--- src/rtl/sound_send4.sv ---
`default_nettype none
// ============================================================================
// Module   : sound_send4
// Purpose  : Reads a run of bytes from the playback buffer and sends each one
//            as a UART-style frame (start, 8 data LSB first, stop), with bit
//            timing matching the sound_store4 receiver.
// Revision : 1.0 - initial release
// ============================================================================
module sound_send4 #(
  parameter int LENGTH = 48            // bit period is LENGTH+1 clocks, 1..63
) (
  input  logic        clock,
  input  logic        reset,           // asynchronous, active-low
  input  logic        rst,             // synchronous abort, active-high
  input  logic        start,
  input  logic [11:0] byte_count,
  output logic [10:0] rdaddress,
  input  logic [7:0]  q,
  output logic        Tx,
  output logic        busy,
  output logic        done
);

  localparam logic [5:0]  c_LEN       = 6'(LENGTH);
  localparam logic [11:0] c_MAX_BYTES = 12'd2048;

  typedef enum logic [2:0] {
    S_IDLE      = 3'd0,
    S_FETCH     = 3'd1,
    S_LOAD      = 3'd2,
    S_START_BIT = 3'd3,
    S_DATA_BIT  = 3'd4,
    S_STOP_BIT  = 3'd5
  } state_t;

  state_t      r_state,     w_state;
  logic [5:0]  r_bit_len,   w_bit_len;
  logic [2:0]  r_bit_idx,   w_bit_idx;
  logic [7:0]  r_shift,     w_shift;
  logic [11:0] r_remaining, w_remaining;
  logic [10:0] r_rdaddr,    w_rdaddr;
  logic        r_tx,        w_tx;
  logic        r_busy,      w_busy;
  logic        r_done,      w_done;

  // High on the last clock of the current bit period.
  logic w_wrap;
  assign w_wrap = (r_bit_len == c_LEN);

  // State and datapath registers; reset drives the line high immediately.
  always_ff @(posedge clock or negedge reset) begin
    if (!reset) begin
      r_state     <= S_IDLE;
      r_bit_len   <= '0;
      r_bit_idx   <= '0;
      r_shift     <= '0;
      r_remaining <= '0;
      r_rdaddr    <= '0;
      r_tx        <= 1'b1;
      r_busy      <= 1'b0;
      r_done      <= 1'b0;
    end else begin
      r_state     <= w_state;
      r_bit_len   <= w_bit_len;
      r_bit_idx   <= w_bit_idx;
      r_shift     <= w_shift;
      r_remaining <= w_remaining;
      r_rdaddr    <= w_rdaddr;
      r_tx        <= w_tx;
      r_busy      <= w_busy;
      r_done      <= w_done;
    end
  end

  // Next-state and next-output logic; the abort input overrides everything.
  always_comb begin
    w_state     = r_state;
    w_bit_len   = r_bit_len;
    w_bit_idx   = r_bit_idx;
    w_shift     = r_shift;
    w_remaining = r_remaining;
    w_rdaddr    = r_rdaddr;
    w_tx        = r_tx;
    w_busy      = r_busy;
    w_done      = 1'b0;

    if (rst) begin
      w_state     = S_IDLE;
      w_bit_len   = '0;
      w_bit_idx   = '0;
      w_shift     = '0;
      w_remaining = '0;
      w_rdaddr    = '0;
      w_tx        = 1'b1;
      w_busy      = 1'b0;
    end else begin
      case (r_state)
        S_IDLE: begin
          w_tx = 1'b1;
          if (start && (byte_count != 12'd0)) begin
            w_remaining = (byte_count > c_MAX_BYTES) ? c_MAX_BYTES : byte_count;
            w_rdaddr    = '0;
            w_busy      = 1'b1;
            w_state     = S_FETCH;
          end
        end
        // Covers the one-clock read latency of the buffer.
        S_FETCH: begin
          w_state = S_LOAD;
        end
        S_LOAD: begin
          w_shift   = q;
          w_tx      = 1'b0;
          w_bit_len = '0;
          w_state   = S_START_BIT;
        end
        S_START_BIT: begin
          if (w_wrap) begin
            w_bit_len = '0;
            w_tx      = r_shift[0];
            w_bit_idx = '0;
            w_state   = S_DATA_BIT;
          end else begin
            w_bit_len = r_bit_len + 6'd1;
          end
        end
        S_DATA_BIT: begin
          if (w_wrap) begin
            w_bit_len = '0;
            if (r_bit_idx == 3'd7) begin
              w_tx    = 1'b1;
              w_state = S_STOP_BIT;
              // Prefetch the next byte so q is settled long before the stop ends.
              if (r_remaining > 12'd1) begin
                w_rdaddr = r_rdaddr + 11'd1;
              end
            end else begin
              w_shift   = {1'b0, r_shift[7:1]};
              w_tx      = r_shift[1];
              w_bit_idx = r_bit_idx + 3'd1;
            end
          end else begin
            w_bit_len = r_bit_len + 6'd1;
          end
        end
        S_STOP_BIT: begin
          if (w_wrap) begin
            w_bit_len   = '0;
            w_remaining = r_remaining - 12'd1;
            if (r_remaining != 12'd1) begin
              // Next frame follows with no idle gap.
              w_shift = q;
              w_tx    = 1'b0;
              w_state = S_START_BIT;
            end else begin
              w_done   = 1'b1;
              w_busy   = 1'b0;
              w_rdaddr = '0;
              w_state  = S_IDLE;
            end
          end else begin
            w_bit_len = r_bit_len + 6'd1;
          end
        end
        default: begin
          w_state = S_IDLE;
          w_tx    = 1'b1;
          w_busy  = 1'b0;
        end
      endcase
    end
  end

  assign rdaddress = r_rdaddr;
  assign Tx        = r_tx;
  assign busy      = r_busy;
  assign done      = r_done;

endmodule
`default_nettype wire

--- config.mk ---
export PLATFORM = asap7
export DESIGN_NAME = sound_send4
export DESIGN_NICKNAME = d
export VERILOG_FILES = /design/src/rtl/sound_send4.sv
export SDC_FILE = /design/constraint.sdc
export NUM_CORES = 1
export LEC_CHECK = 0
export BUFFER_PORTS_ARGS = -buffer_cell BUFx2_ASAP7_75t_R
export CAP_MARGIN = 10
export CORE_ASPECT_RATIO = 0.5
export CORE_MARGIN = 2
export CORE_UTILIZATION = 42
export CORNER = TC
export CTS_BUF_LIST = BUFx4_ASAP7_75t_R BUFx8_ASAP7_75t_R BUFx16f_ASAP7_75t_R
export CTS_CLUSTER_SIZE = 28
export DETAILED_ROUTE_END_ITERATION = 16
export HOLD_SLACK_MARGIN = 15.0
export PLACE_DENSITY_LB_ADDON = 0.1
export SYNTH_ARGS = -nofsm -noshare
export SYNTH_HDL_FRONTEND = slang
export SYNTH_SLANG_ARGS = --single-unit
--- constraint.sdc ---
# times in ps, capacitances in fF
create_clock -name clock -period 480 [get_ports clock]
set_input_delay 0 -clock clock [delete_from_list [all_inputs] [get_ports clock]]
set_output_delay 0 -clock clock [all_outputs]
set_load 1 [all_outputs]
; Word-level counts from Yosys, hierarchy flattened
; Index checks and enable logic that the tools add are counted.
[classes]
eq_ne = 19
add_sub_neg = 4
n_mux = 51
n_reduce_logical = 17
magnitude_cmp = 2
[op_table]
columns = operator, count
row1 = $mux W11, 7
row2 = $mux W12, 4
row3 = $mux W8, 5
row4 = $pmux W11 S3, 1
row5 = $mux W3, 10
row6 = $ne A3 B3 Y1 const B, 9
row7 = $pmux W12 S2, 1
row8 = $pmux W8 S3, 1
row9 = $pmux W3 S6, 1
row10 = $reduce_and A5 Y1, 3
row11 = $mux W1, 14
row12 = $gt A12 B1 Y1 const B, 1
row13 = $gt A12 B12 Y1 const B, 1
row14 = $mux W6, 2
row15 = $ne A12 B1 Y1 const B, 1
row16 = $pmux W6 S2, 1
row17 = $reduce_bool A12 Y1, 1
row18 = $sub A12 B1 Y12 const B, 1
row19 = $add A11 B1 Y11 const B, 1
row20 = $eq A3 B3 Y1 const B, 3
row21 = $reduce_bool A3 Y1, 3
row22 = $reduce_and A4 Y1, 2
row23 = $reduce_bool A4 Y1, 2
row24 = $reduce_and A7 Y1, 1
row25 = 16 further kinds, 17
[totals]
regBits = 46
wordCells = 102
out_inout_bits = 14
in_bits = 24

; Longest topological paths before layout
; Gate-level depths: netlist (run 1).
[depth]
depth_word = 6
mapped_depth = 9
mapped_depth_nobuf = 6

; Worst setup path after synthesis (run 1)
; OpenSTA, ideal clock, no wires.
[synth_timing]
path_type = register to register
start = register r_rdaddr[0] (netlist: rdaddress[0])
end = register r_rdaddr[10] (netlist: rdaddress[10])
arrival_time_ps = 284.2
setup_ps = 18.7
slack_ps = 177.0
required_time_ps = 461.3
stages_incl_launch_ff = 7
n_path_buf = 0
synth_period_minus_slack_ps = 303.0
path_cell_list = DFFASRHQNx1 > OR4x1 > OR3x2 > OR4x1 > INVx1 > AND3x1 > AO21x2
[synth_via]
elab_chain_len = 6
[synth_rtl]
columns = item, line
row1 = from (decl), 41  ; logic [10:0] r_rdaddr, w_rdaddr;
row2 = from (signal assigned), 68  ; r_rdaddr <= w_rdaddr;
row3 = $add A11 B1 Y11, 135  ; w_rdaddr = r_rdaddr + 11'd1;
row4 = $mux W11, 134  ; if (r_remaining > 12'd1) begin
row5 = $mux W11, 130  ; if (r_bit_idx == 3'd7) begin
row6 = $mux W11, 128  ; if (w_wrap) begin
row7 = $pmux W11 S3, 97  ; case (r_state)
row8 = $mux W11, 87  ; if (rst) begin
; No other way between the ends. The select of a mux whose other input is x is not followed.
; A chain may end at the register's enable or synchronous reset.

; Worst setup path in the final report (run 1)
[layout_timing]
start = register r_state[0]
end = register r_rdaddr[1] (netlist: rdaddress[1])
[layout_via]
elab_chain_len = 3
word_cells_on_any_way = 13
classes_between = eq/ne (8) / mux (2) / reduce/logical (3)
[layout_rtl]
columns = item, line
row1 = from (decl), 36  ; state_t r_state, w_state;
row2 = from (signal assigned), 63  ; r_state <= w_state;
row3 = $eq A3 B3 Y1 or $logic_not A3 Y1 (tied branches), 97
row4 = $ne A3 B3 Y1 (no line) (tied with other cells), --
row5 = $reduce_and A7 Y1 (no line) or $mux W11 (tied branches), --
; Parallel ways exist; a longest one is shown, timed or not.

==> impl_results.rst, run 1 <==
.. list-table::
   :header-rows: 1

   * - Metric
     - Value
   * - Filler cell count in the final layout
     - roughly 590
   * - H-tree depth reported by CTS
     - 2
   * - Final standard cell utilization of the core
     - 55.3%
   * - Layout cell share with drive strength beyond 1
     - a little under two fifths
   * - Share of total power in the clock network
     - 13.6%
   * - VDD IR-drop max
     - 2.29 mV
   * - Clock Skews
     - 3.65 ps
   * - Worst R2R Path Depth
     - 5
   * - Share of total power in sequential cells
     - between 30% and 40%
   * - Number of nets with antenna violations after detailed routing
     - 0
   * - Reg-to-reg endpoint
     - rdaddress[1]
   * - Worst-case clock buffer depth
     - 2
   * - Final hold violation count
     - 0
   * - WP data arrival
     - 422 ps
   * - Total gr overflow
     - 0
   * - Floorplan die width
     - 18.8 µm
   * - N_diodes
     - 0
   * - Number of nets in the layout
     - 515
   * - Buffer count from post-CTS setup fixing
     - 0
   * - Final worst hold slack
     - 17.1 ps
   * - Average footprint of a synthesized cell
     - 0.135 µm²
   * - Achievable frequency
     - 2.72 GHz
   * - Post-detailed-route via-to-cell ratio
     - 6.84
   * - TritonCTS clock tree
     - done
   * - R2R Setup Slk
     - 113 ps
   * - Biggest area consumer among synthesized cells
     - DFFASRHQNx1_ASAP7_75t_R
   * - Clock tree root buffer cell
     - BUFx4_ASAP7_75t_R
   * - Leakage
     - around 42 nW
   * - Hold crit path type
     - in2reg
   * - Async SR Flop Fraction
     - 100%
   * - RSZ-0062 raised after global routing
     - false
   * - Critical Path Source
     - r_state[0]
   * - Initial Util
     - between 40 and 50%
   * - Kind of end point of the critical path
     - flop
   * - Top post-synthesis cells by area
     - DFFASRHQNx1_ASAP7_75t_R, AOI21x1_ASAP7_75t_R, AO21x1_ASAP7_75t_R, NAND2x1_ASAP7_75t_R, AND3x1_ASAP7_75t_R
   * - Category of the most critical setup path
     - reg2reg
   * - Final min period
     - about 370 ps
   * - Share of total power consumed by net switching
     - 43.9%
   * - Core region area
     - 103 µm²
   * - Primary flip-flop cell chosen by synthesis mapping
     - DFFASRHQNx1_ASAP7_75t_R
   * - DRC violation count after routing
     - 0
   * - Crit path capture
     - rdaddress[1]
   * - Synth Cell Area
     - 45.9 µm²
   * - Vias
     - 3713
   * - Vias in the first global route
     - around 3500
   * - Pwr dens
     - slightly above 8000 nW/µm²
   * - Power share of the combinational group
     - 55.1%
   * - Cell count after synthesis
     - 340
   * - Worst slew margin relative to its limit
     - 28.2%
   * - Aggregate global-route resource usage
     - 5.88%
   * - Half-perimeter wire length of the detailed placement result
     - 711 µm
   * - Final Cycle Share
     - 76.6%
   * - Share of the synthesized area in the top cell type
     - 38.0%
   * - Final Max Tran Viols
     - 0
   * - Setup violation total in the final timing report
     - 0
   * - PostCTS Resize Cnt
     - 0
   * - Power Internal
     - 259 µW
   * - Most common cell in the synthesized netlist
     - DFFASRHQNx1_ASAP7_75t_R
   * - Total Negative Setup Slacks
     - 0 ps
   * - Insertion delay of the later-clocked pin in the worst-skew pair
     - 58 ps
   * - I/O pin cnt
     - 38
   * - Total Routed Length
     - ~1000 µm
   * - Global-route wire length before repair
     - 1.66 mm
   * - Ys Warns
     - 1
   * - Maximum number of pins on one net before global-route repair
     - 46
   * - Number of max-capacitance violations reported
     - 0
   * - Violation count after the first detailed-routing iteration
     - 86
   * - Layout Area Growth over Synthesis
     - 24.1%
   * - Number of rows in the core area
     - 26
   * - Sequential cell area fraction in the yosys report
     - 38.0%
   * - Net switching power
     - 202 µW
   * - Final RePlAce weighted congestion
     - 0.562
   * - Distinct cell type count after synthesis
     - 42
   * - First drt pass iteration count
     - 4
   * - Biggest fanout along the worst timing path
     - 12
   * - Area enclosed by the die boundary
     - roughly 210 µm²
   * - Status
     - complete, no violations
   * - Port buffer count
     - 37
   * - List of most frequent post-synthesis cells
     - DFFASRHQNx1_ASAP7_75t_R, AO21x1_ASAP7_75t_R, INVx1_ASAP7_75t_R
   * - Crit Reg-Reg Startpoint
     - r_state[0]
   * - Number of register bits inferred by synthesis
     - 46
   * - Actual slew at the worst max-slew pin
     - 230 ps
   * - DIE HEIGHT
     - 11.4 µm
   * - Clock input transition at the sequential cells of the worst setup and hold paths
     - approximately 26 ps
   * - Critical path data required time
     - approximately 530 ps
   * - Number of clock sinks seen by CTS
     - 46
   * - Routed length per instance
     - 1.83 µm
   * - Number of buffers added by the clock tree synthesis step
     - 5
   * - Kind of start point of the critical path
     - flop
worst min path at each step:
stage | start | to | slack (ps) | depth (start not counted)
floorplan | reset | Tx | -27 | 0
global placement | byte_count[6] | r_remaining[6] | 27 | 3
detailed placement | byte_count[6] | r_remaining[6] | 27 | 3
CTS | byte_count[9] | r_remaining[9] | 16 | 5
global route | byte_count[9] | r_remaining[9] | 15 | 5
finish | byte_count[9] | r_remaining[9] | 17 | 5
sequential cells by signal, summed over array words and instances, names as in the netlist:
| signal | cells |
|---|---|
| r_remaining | 12 |
| rdaddress | 11 |
| r_shift | 8 |
| r_bit_len | 6 |
| r_bit_idx | 3 |
| r_state | 3 |
| Tx | 1 |
| busy | 1 |
| done | 1 |
metal layers:
metal  track usage (%)  part of all wire, %  routed length [µm]  vias to the layer above
M1                   -                    -                   -                     1451
M6                   0                    0                   0                        0
M3                11.2                   46                 463                      187
M7                   0                    0                   0                        -
M2                13.8                   42                 416                     2052
M5                1.10                  1.9                  19                        0
M4                2.43                  9.6                  96                       23
final cells by class:
class | count | area [µm²] | share of cell area, %
repair buffers | 115 | 8.43 | 14.8
clock inverters | 1 | 0.0729 | 0.128
well taps | 52 | 1.52 | 2.66
clock buffers | 6 | 0.685 | 1.20
multi-input cells | 244 | 25.4 | 44.6
inverters | 33 | 1.46 | 2.56
tie cells | 46 | 2.01 | 3.53
flip-flops and latches | 46 | 17.4 | 30.6
through the flow:
step	power (mW)	instances	cell area, µm²	setup slack [ps]
floorplan	0.365	385	47.9	177
finish	0.461	543	57.0	113
global route	0.481	543	57.0	95.6
CTS	0.462	543	57.0	116
detailed placement	0.382	461	50.8	119
global placement	0.381	461	50.8	123
what timing repair did:
action | 4_1_cts | 5_1_grt
hold endpoints to repair | 68 | 0
hold buffers | 75 | 0
endpoints found under the setup margin | 0 | 0
logic make-up after synthesis:
logic type,Yosys count,synth area share [%]
flip-flops,46,38.0
buffers and inverters,49,6.63
AO/OA/AOI/OAI,121,28.9
AND/OR/NAND/NOR,118,24.6
XOR/XNOR,5,1.78
other,1,0.0952
critical path, stage by stage, from the launching register on:
cell and delay [ps]:
DFFASRHQNx1_ASAP7_75t_R 99, OR4x1_ASAP7_75t_R 88, OA221x2_ASAP7_75t_R 69, AND3x4_ASAP7_75t_R 42, AND2x4_ASAP7_75t_R 33, AO21x2_ASAP7_75t_R 27
placed cells by master (no fill, tap or decap), types with 3 or more instances in the layout:
cell and instances:
AO21x2_ASAP7_75t_R 10, AO21x1_ASAP7_75t_R 34, NAND2x1_ASAP7_75t_R 23, BUFx2_ASAP7_75t_R 112, AND4x1_ASAP7_75t_R 6, BUFx4_ASAP7_75t_R 5
OA21x2_ASAP7_75t_R 14, OAI21x1_ASAP7_75t_R 11, BUFx3_ASAP7_75t_R 3, OR2x2_ASAP7_75t_R 10, XNOR2x2_ASAP7_75t_R 3, AND2x2_ASAP7_75t_R 10
OR3x1_ASAP7_75t_R 10, NOR2x1_ASAP7_75t_R 21, AOI21x1_ASAP7_75t_R 28, OR4x1_ASAP7_75t_R 6, OAI22x1_ASAP7_75t_R 3, INVx1_ASAP7_75t_R 32
DFFASRHQNx1_ASAP7_75t_R 46, OR5x1_ASAP7_75t_R 3, AND3x1_ASAP7_75t_R 21, OA211x2_ASAP7_75t_R 6, AO32x1_ASAP7_75t_R 6, TIEHIx1_ASAP7_75t_R 46
power by group through the flow:
stage / sequential, mW / clock, mW / combinational [mW]
floorplan: 0.138 / 0 / 0.227
detailed placement: 0.147 / 0 / 0.235
finish: 0.144 / 0.0629 / 0.254
CTS: 0.144 / 0.0647 / 0.253
global placement: 0.147 / 0 / 0.235
global route: 0.147 / 0.0685 / 0.266
Note: power is estimated with default switching activity, not from simulation.
==> run 2: changes to the inputs <==
--- a/config.mk
+++ b/config.mk
@@ -5,6 +5,7 @@
 export SDC_FILE = /design/constraint.sdc
 export NUM_CORES = 1
 export LEC_CHECK = 0
+export ABC_AREA = 1
 export BUFFER_PORTS_ARGS = -buffer_cell BUFx2_ASAP7_75t_R
 export CAP_MARGIN = 10
 export CORE_ASPECT_RATIO = 0.5
==> constraint.sdc (replaced) <==
# times in ps, capacitances in fF
create_clock -name clock -period 310 [get_ports clock]
set_input_delay 0 -clock clock [delete_from_list [all_inputs] [get_ports clock]]
set_output_delay 0 -clock clock [all_outputs]
set_load 1 [all_outputs]
==> run 2 against run 1 <==
Compared with the run above: die area grew 11%; highest routed layer unchanged; sequential share of layout area shrank 4.5 points; setup slack lost 100 ps; critical path depth grew 5; count of clock-buffer cells in the layout grew 1; sequential cell count is the same; worst hold slack gained 0.90 ps; final cell count grew 22%; first-iteration DRC count is the same; clock power grew 70%.
==> impl_results.rst, run 2 <==
.. list-table::
   :header-rows: 1

   * - Metric
     - Value
   * - Status
     - complete, no violations
   * - RSZ-0062 raised after global routing
     - false
   * - Number of buffers added by the clock tree synthesis step
     - 5 (unchanged)
   * - Final RePlAce weighted congestion
     - 0.552 (-1.7%)
   * - N_diodes
     - 0 (unchanged)
   * - Average footprint of a synthesized cell
     - 0.124 µm² (-7.9%)
   * - H-tree depth reported by CTS
     - 2 (unchanged)
   * - M4 Routed Length
     - 101 µm (+5.2%)
   * - Critical path buffers and inverters
     - 3 (+3)
   * - Vias
     - 4124 (+11%)
   * - Initial Util
     - 44.4% (-0.11 points)
   * - Worst slew margin relative to its limit
     - 53.6% (+25 points)
   * - TritonCTS clock tree
     - done
   * - Final Cycle Share
     - 96.7% (+20 points)
   * - Number of clock sinks seen by CTS
     - 46 (unchanged)
   * - VDD IR-drop max
     - 4.06 mV (+77%)
   * - I/O pin cnt
     - 38 (unchanged)
   * - Post-route standard cell area excluding fillers
     - 66.9 µm² (+17%)
   * - Violation count after the first detailed-routing iteration
     - 86 (unchanged)
   * - Actual slew at the worst max-slew pin
     - 149 ps (-81.3 ps)
   * - Top post-synthesis cells by area
     - DFFASRHQNx1_ASAP7_75t_R, OAI21x1_ASAP7_75t_R, NAND2x1_ASAP7_75t_R, INVx1_ASAP7_75t_R, NOR2x1_ASAP7_75t_R
   * - Synth Cell Area
     - 53.2 µm² (+16%)
   * - Final Max Tran Viols
     - 0 (unchanged)
   * - Critical path data required time
     - 353 ps (-181 ps)
   * - Floorplan die width
     - 19.9 µm (+6.0%)
   * - Hold crit path type
     - in2reg
   * - Crit path cell chain
     - BUFx6f > NAND2x2 > NOR2x1 > INVx2 > NAND2x1 > NAND2x1 > AND2x2 > INVx1 > OA21x2 > NOR2x1
   * - Maximum number of pins on one net before global-route repair
     - 32 (-30%)
   * - Total Routed Length
     - 1.13 mm (+13%)
   * - Crit Reg-Reg Startpoint
     - r_state[1]
   * - Area of placed instances
     - 60.7 µm² (+20%)
   * - Number of register bits inferred by synthesis
     - 46 (unchanged)
   * - Worst-case clock buffer depth
     - 2 (unchanged)
   * - Most common cell in the synthesized netlist
     - OAI21x1_ASAP7_75t_R
   * - Leakage
     - 51.8 nW (+24%)
   * - Clock Skews
     - 3.99 ps (+0.341 ps)
   * - Vias in the first global route
     - 3783 (+7.5%)
   * - Share of the synthesized area in the top cell type
     - 32.8% (-5.2 points)
   * - Number of nets in the layout
     - 627 (+22%)
   * - Pwr dens
     - 13500 nW/µm² (+66%)
   * - List of most frequent post-synthesis cells
     - OAI21x1_ASAP7_75t_R, INVx1_ASAP7_75t_R, NAND2x1_ASAP7_75t_R
   * - Core region area
     - 120 µm² (+16%)
   * - Final hold violation count
     - 0 (unchanged)
   * - Async SR Flop Fraction
     - 100% (unchanged)
   * - Final min period
     - 300 ps (-67.6 ps)
   * - Layout cell share with drive strength beyond 1
     - 33.3% (-5.0 points)
   * - Filler cell count in the final layout
     - 706 (+19%)
   * - Number of nets with antenna violations after detailed routing
     - 0 (unchanged)
   * - Highest layer used for signal routing
     - M5
   * - WP data arrival
     - 343 ps (-79 ps)
   * - First drt pass iteration count
     - 2 (-2)
   * - Critical Path Source
     - r_state[1]
   * - Kind of end point of the critical path
     - flop
   * - Number of max-capacitance violations reported
     - 0 (unchanged)
   * - Ys Warns
     - 1 (unchanged)
   * - Area enclosed by the die boundary
     - 238 µm² (+11%)
   * - Global-route wire length before repair
     - 1.82 mm (+9.8%)
   * - M2 WL
     - 488 µm (+17%)
   * - Total length of routed M3 wires
     - 510 µm (+10%)
   * - Aggregate global-route resource usage
     - 5.89% (about the same)
   * - Clock tree root buffer cell
     - BUFx4_ASAP7_75t_R
   * - Port buffer count
     - 37 (unchanged)
   * - Crit path capture
     - r_state[2]
   * - Total gr overflow
     - 0 (unchanged)
   * - DRC violation count after routing
     - 0 (unchanged)
   * - Final worst hold slack
     - 18.0 ps (+0.900 ps)
   * - Peak per-stage delay on the critical path
     - 75 ps (-24 ps)
   * - Most frequent standard cell in the layout excluding fill and tap cells
     - BUFx2_ASAP7_75t_R
   * - R2R Setup Slk
     - 10 ps (-102 ps)
   * - Biggest area consumer among synthesized cells
     - DFFASRHQNx1_ASAP7_75t_R
   * - Kind of start point of the critical path
     - flop
   * - Insertion delay of the later-clocked pin in the worst-skew pair
     - 59 ps (about the same)
   * - DIE HEIGHT
     - 12.0 µm (+4.9%)
   * - Routed length per instance
     - 1.71 µm (-7.0%)
   * - Reg-to-reg endpoint
     - r_state[2]
   * - Layout Area Growth over Synthesis
     - 25.8%
   * - Worst R2R Path Depth
     - 10 (+5)
   * - Half-perimeter wire length of the detailed placement result
     - 820 µm (+15%)
   * - Number of flip-flops in the largest register
     - 12 (unchanged)
   * - Commonest non-fill, non-tap cells in the layout
     - BUFx2_ASAP7_75t_R, OAI21x1_ASAP7_75t_R, INVx1_ASAP7_75t_R
   * - Achievable frequency
     - 3.33 GHz (+23%)
   * - Number of rows in the core area
     - 28 (+7.7%)
   * - Distinct cell type count after synthesis
     - 34 (-19%)
   * - CP top delay family
     - simple AND/OR/NAND/NOR gates
   * - Sequential cell area fraction in the yosys report
     - 32.8% (-5.2 points)
   * - Clock input transition at the sequential cells of the worst setup and hold paths
     - 27 ps (about the same)
   * - Primary flip-flop cell chosen by synthesis mapping
     - DFFASRHQNx1_ASAP7_75t_R
   * - Setup violation total in the final timing report
     - 0 (unchanged)
   * - Largest register by flop count
     - r_remaining
   * - Post-detailed-route via-to-cell ratio
     - 6.25 (-8.6%)
   * - Category of the most critical setup path
     - reg2reg
   * - Critical-path cell with the highest stage delay
     - DFFASRHQNx1_ASAP7_75t_R
   * - Biggest fanout along the worst timing path
     - 4 (-8)
   * - Cell count after synthesis
     - 427 (+26%)
   * - Crit path depth
     - 10 (+5)
==> run 2: cell count changes after synthesis, sizes merged, moves of 6 or more <==
cell	previous run	this run
OAI21	11	76
INV	33	80
NAND2	23	62
AO21	44	24
AOI21	28	10
NOR2	21	32
OR2	10	2
OA21	14	7
AND3	22	16
AO32	6	0
NAND3	0	6
OA22	1	7
OR4	6	0
XOR2	1	7
==> run 2: metal layers <==
metal / up-vias / global-route usage, %
M7: - / 0
M5: 0 / 1.02
M3: 194 / 11.0
M6: 0 / 0
M1: 1677 / -
M2: 2230 / 14.5
M4: 23 / 2.02
==> run 2: worst min path at each step <==
stage	start	to	cells past startpoint
floorplan	reset	Tx	0
global placement	reset	r_remaining[8]	1
detailed placement	reset	r_remaining[8]	1
CTS	byte_count[5]	r_remaining[5]	6
global route	byte_count[2]	r_remaining[2]	6
finish	start	r_remaining[2]	7
==> run 2: tightest hold or removal path: stages <==
cell                 delay, ps
BUFx2_ASAP7_75t_R           15
INVx1_ASAP7_75t_R            8
AOI21x1_ASAP7_75t_R         10
OAI21x1_ASAP7_75t_R         24
NOR2x2_ASAP7_75t_R          16
NAND2x1_ASAP7_75t_R         13
NAND2x1_ASAP7_75t_R          9
==> run 2: cells by family after synthesis <==
logic type,after synthesis,synth area share [%]
compound gates,128,27.1
simple gates,149,27.2
xor+xnor,9,2.72
other cells,1,0.0823
flops,46,32.8
buf+inv,94,10.2
==> run 2: power breakdown <==
group          switching (mW)  total (mW)  internal, mW
Combinational           0.341       0.566         0.225
Sequential             0.0358       0.227         0.192
Clock                  0.0601       0.107        0.0466
Total                   0.436       0.900         0.463
==> run 2: per-stage QoR <==
| stage | TNS (ps) | worst slack (ps) | instances | utilization, % | power (mW) |
|---|---|---|---|---|---|
| global placement | 0 | 1.93 | 582 | 50.8 | 0.765 |
| finish | 0 | 10.1 | 660 | 55.9 | 0.900 |
| floorplan | -82.3 | -8.01 | 472 | - | 0.692 |
| detailed placement | -3.27 | -1.60 | 582 | 50.8 | 0.765 |
| global route | 0 | 0.0872 | 660 | 55.9 | 0.939 |
| CTS | 0 | 4.38 | 653 | 55.3 | 0.885 |
==> run 2: final cells by class <==
cell class / count / area [µm²] / share of cell area, %
multi-input cells: 287 / 30.5 / 45.7
flip-flops and latches: 46 / 17.4 / 26.1
repair buffers: 136 / 10.7 / 16.0
inverters: 80 / 3.65 / 5.45
tie cells: 46 / 2.01 / 3.01
well taps: 56 / 1.63 / 2.44
clock buffers: 7 / 0.787 / 1.18
clock inverters: 1 / 0.0583 / 0.0872
repair inverters: 1 / 0.0583 / 0.0872
==> run 2: timing repair <==
item / 4_1_cts / 5_1_grt
setup buffers: 0 / 4
gates cloned: 0 / 2
endpoints found under the hold margin: 54 / 1
resized for setup: 1 / 5
hold buffers: 63 / 1
endpoints found under the setup margin: 1 / 24
pin swaps: 0 / 5
==> run 3: changes to the inputs <==
==> constraint.sdc (replaced) <==
# times in ps, capacitances in fF
create_clock -name clock -period 375 [get_ports clock]
set_input_delay 0 -clock clock [delete_from_list [all_inputs] [get_ports clock]]
set_output_delay 0 -clock clock [all_outputs]
set_load 1 [all_outputs]
==> run 3 against run 2 <==
Compared with the run above: sequential share of layout area increased by 1.0 points; maximum frequency decreased by 14%; sequential power decreased by 13%; clock skew increased by 0.29 ps; non-clock buffer count decreased by 21.
==> impl_results.rst, run 3 (synthesis gave the netlist of run 2 again) <==
.. list-table::
   :header-rows: 1

   * - Metric
     - Value
   * - Status
     - complete, no violations
   * - Area enclosed by the die boundary
     - 238 µm² (unchanged)
   * - Post-detailed-route via-to-cell ratio
     - 6.41 (+2.6%)
   * - Vias in the first global route
     - 3800 (+0.45%)
   * - Critical Path Source
     - r_state[2]
   * - Routed length per instance
     - 1.70 µm (-0.62%)
   * - VDD IR-drop max
     - 2.93 mV (-28%)
   * - R2R Setup Slk
     - 28 ps (+18 ps)
   * - Number of nets in the layout
     - 604 (-3.7%)
   * - TritonCTS clock tree
     - done
   * - Global-route wire length before repair
     - 1.78 mm (-2.3%)
   * - Aggregate global-route resource usage
     - 5.64% (-0.25 points)
   * - Maximum number of pins on one net before global-route repair
     - 46 (+44%)
   * - PostCTS Resize Cnt
     - 0 (-1)
   * - Actual slew at the worst max-slew pin
     - 219 ps (+70.6 ps)
   * - N_diodes
     - 0 (unchanged)
   * - Final RePlAce weighted congestion
     - 0.550 (-0.47%)
   * - Core region area
     - 120 µm² (unchanged)
   * - DRC violation count after routing
     - 0 (unchanged)
   * - Final hold violation count
     - 0 (unchanged)
   * - Filler cell count in the final layout
     - 697 (-1.3%)
   * - Number of nets with antenna violations after detailed routing
     - 0 (unchanged)
   * - Half-perimeter wire length of the detailed placement result
     - 790 µm (-3.6%)
   * - H-tree depth reported by CTS
     - 2 (unchanged)
   * - Worst R2R Path Depth
     - 8 (-2)
   * - Violation count after the first detailed-routing iteration
     - 123 (+43%)
   * - Leakage
     - 47.1 nW (-9.0%)
   * - Floorplan die width
     - 19.9 µm (unchanged)
   * - Reg-to-reg endpoint
     - rdaddress[5]
   * - DIE HEIGHT
     - 12.0 µm (unchanged)
   * - RSZ-0062 raised after global routing
     - false
   * - Total Routed Length
     - 1.08 mm (-4.1%)
   * - Crit path capture
     - rdaddress[5]
   * - Final Cycle Share
     - 92.5% (-4.2 points)
   * - Layout cell share with drive strength beyond 1
     - 29.9% (-3.3 points)
   * - First drt pass iteration count
     - 2 (unchanged)
   * - Area of placed instances
     - 58.3 µm² (-3.9%)
   * - Kind of start point of the critical path
     - flop
   * - Critical path data required time
     - 415 ps (+62 ps)
   * - Final min period
     - 347 ps (+47.1 ps)
   * - Hold crit path type
     - in2reg
   * - Initial Util
     - 44.4% (unchanged)
   * - Insertion delay of the later-clocked pin in the worst-skew pair
     - 59 ps (about the same)
   * - Worst-case clock buffer depth
     - 2 (unchanged)
   * - Achievable frequency
     - 2.88 GHz (-14%)
   * - Commonest non-fill, non-tap cells in the layout
     - BUFx2_ASAP7_75t_R, OAI21x1_ASAP7_75t_R, INVx1_ASAP7_75t_R
   * - Most frequent standard cell in the layout excluding fill and tap cells
     - BUFx2_ASAP7_75t_R
   * - Number of clock sinks seen by CTS
     - 46 (unchanged)
   * - I/O pin cnt
     - 38 (unchanged)
   * - Crit Reg-Reg Startpoint
     - r_state[2]
   * - Total Negative Setup Slacks
     - 0 ps (unchanged)
   * - Category of the most critical setup path
     - reg2reg
   * - Number of rows in the core area
     - 28 (unchanged)
   * - Port buffer count
     - 37 (unchanged)
   * - Number of flip-flops in the largest register
     - 12 (unchanged)
   * - Layout Area Growth over Synthesis
     - 21.1%
   * - Kind of end point of the critical path
     - flop
   * - Setup violation total in the final timing report
     - 0 (unchanged)
   * - Worst slew margin relative to its limit
     - 31.5% (-22 points)
   * - Pwr dens
     - 10800 nW/µm² (-19%)
   * - WP data arrival
     - 387 ps (+44 ps)
   * - Clock tree root buffer cell
     - BUFx4_ASAP7_75t_R
   * - Final Max Tran Viols
     - 0 (unchanged)
   * - Clock input transition at the sequential cells of the worst setup and hold paths
     - 29 ps (about the same)
   * - Biggest fanout along the worst timing path
     - 11 (+7)
   * - Clock Skews
     - 4.28 ps (+0.292 ps)
   * - Vias
     - 4085 (-0.95%)
   * - Post-route standard cell area excluding fillers
     - 64.4 µm² (-3.8%)
   * - Number of max-capacitance violations reported
     - 0 (unchanged)
   * - Total gr overflow
     - 0 (unchanged)
   * - Number of buffers added by the clock tree synthesis step
     - 5 (unchanged)
   * - Largest register by flop count
     - r_remaining
-- run 3: worst min path at each step --
stage	startpoint	endpoint	slack [ps]	cells past startpoint
3_5_place_dp	q[4]	r_shift[4]	37	4
2_1_floorplan	reset	Tx	-27	0
3_3_place_gp	q[2]	r_shift[2]	37	4
6_report	byte_count[5]	r_remaining[5]	17	6
5_1_grt	q[4]	r_shift[4]	17	7
4_1_cts	byte_count[5]	r_remaining[5]	16	6
-- run 3: final cells by class --
cell class	count	area (µm²)	area share, %
Multi-Input combinational cell	286	30.3	47.0
Inverter	80	3.60	5.60
Timing Repair Buffer	115	8.50	13.2
Clock buffer	7	0.787	1.22
Sequential cell	46	17.4	27.1
Tap cell	56	1.63	2.54
Tie cell	46	2.01	3.13
Clock inverter	1	0.117	0.181
-- run 3: worst max-delay path, stage by stage, from the launching register on --
cell and delay (ps):
DFFASRHQNx1_ASAP7_75t_R 99, NOR2x2_ASAP7_75t_R 36, NAND2x2_ASAP7_75t_R 22, NOR2x2_ASAP7_75t_R 21
NAND2x2_ASAP7_75t_R 28, OAI21x1_ASAP7_75t_R 27, INVx2_ASAP7_75t_R 18, NAND2x1_ASAP7_75t_R 49
OAI21x1_ASAP7_75t_R 26
-- run 3: power by group --
part / switching, mW / internal, mW / leakage (nW)
Clock: 0.0509 / 0.0398 / 1.11
Combinational: 0.257 / 0.153 / 39.0
Sequential: 0.0393 / 0.158 / 6.94
-- run 3: layer usage --
layer | vias up | wire length, µm | track usage, % | part of all wire [%]
M3 | 186 | 490 | 10.8 | 45
M2 | 2244 | 462 | 13.7 | 43
M5 | 0 | 22 | 0.861 | 2.0
M6 | 0 | 0 | 0 | 0
M1 | 1629 | - | - | -
M7 | - | 0 | 0 | 0
M4 | 26 | 104 | 2.02 | 9.6
-- run 3: stage by stage --
step                util [%]  hold slack (ps)  cells  total power, mW  setup WS (ps)
floorplan                  -            -26.7    472            0.570           57.0
global placement        48.8             36.5    559            0.597           34.2
detailed placement      48.8             36.7    559            0.597           29.9
CTS                     53.8             15.6    637            0.702           27.4
global route            53.8             16.6    637            0.730           14.2
finish                  53.8             17.1    637            0.698           28.0
-- run 3: what timing repair did --
action / 4_1_cts / 5_1_grt
setup buffers: 0 / 0
hold buffers: 70 / 0
endpoints found under the setup margin: 0 / 0
endpoints found under the hold margin: 70 / 0
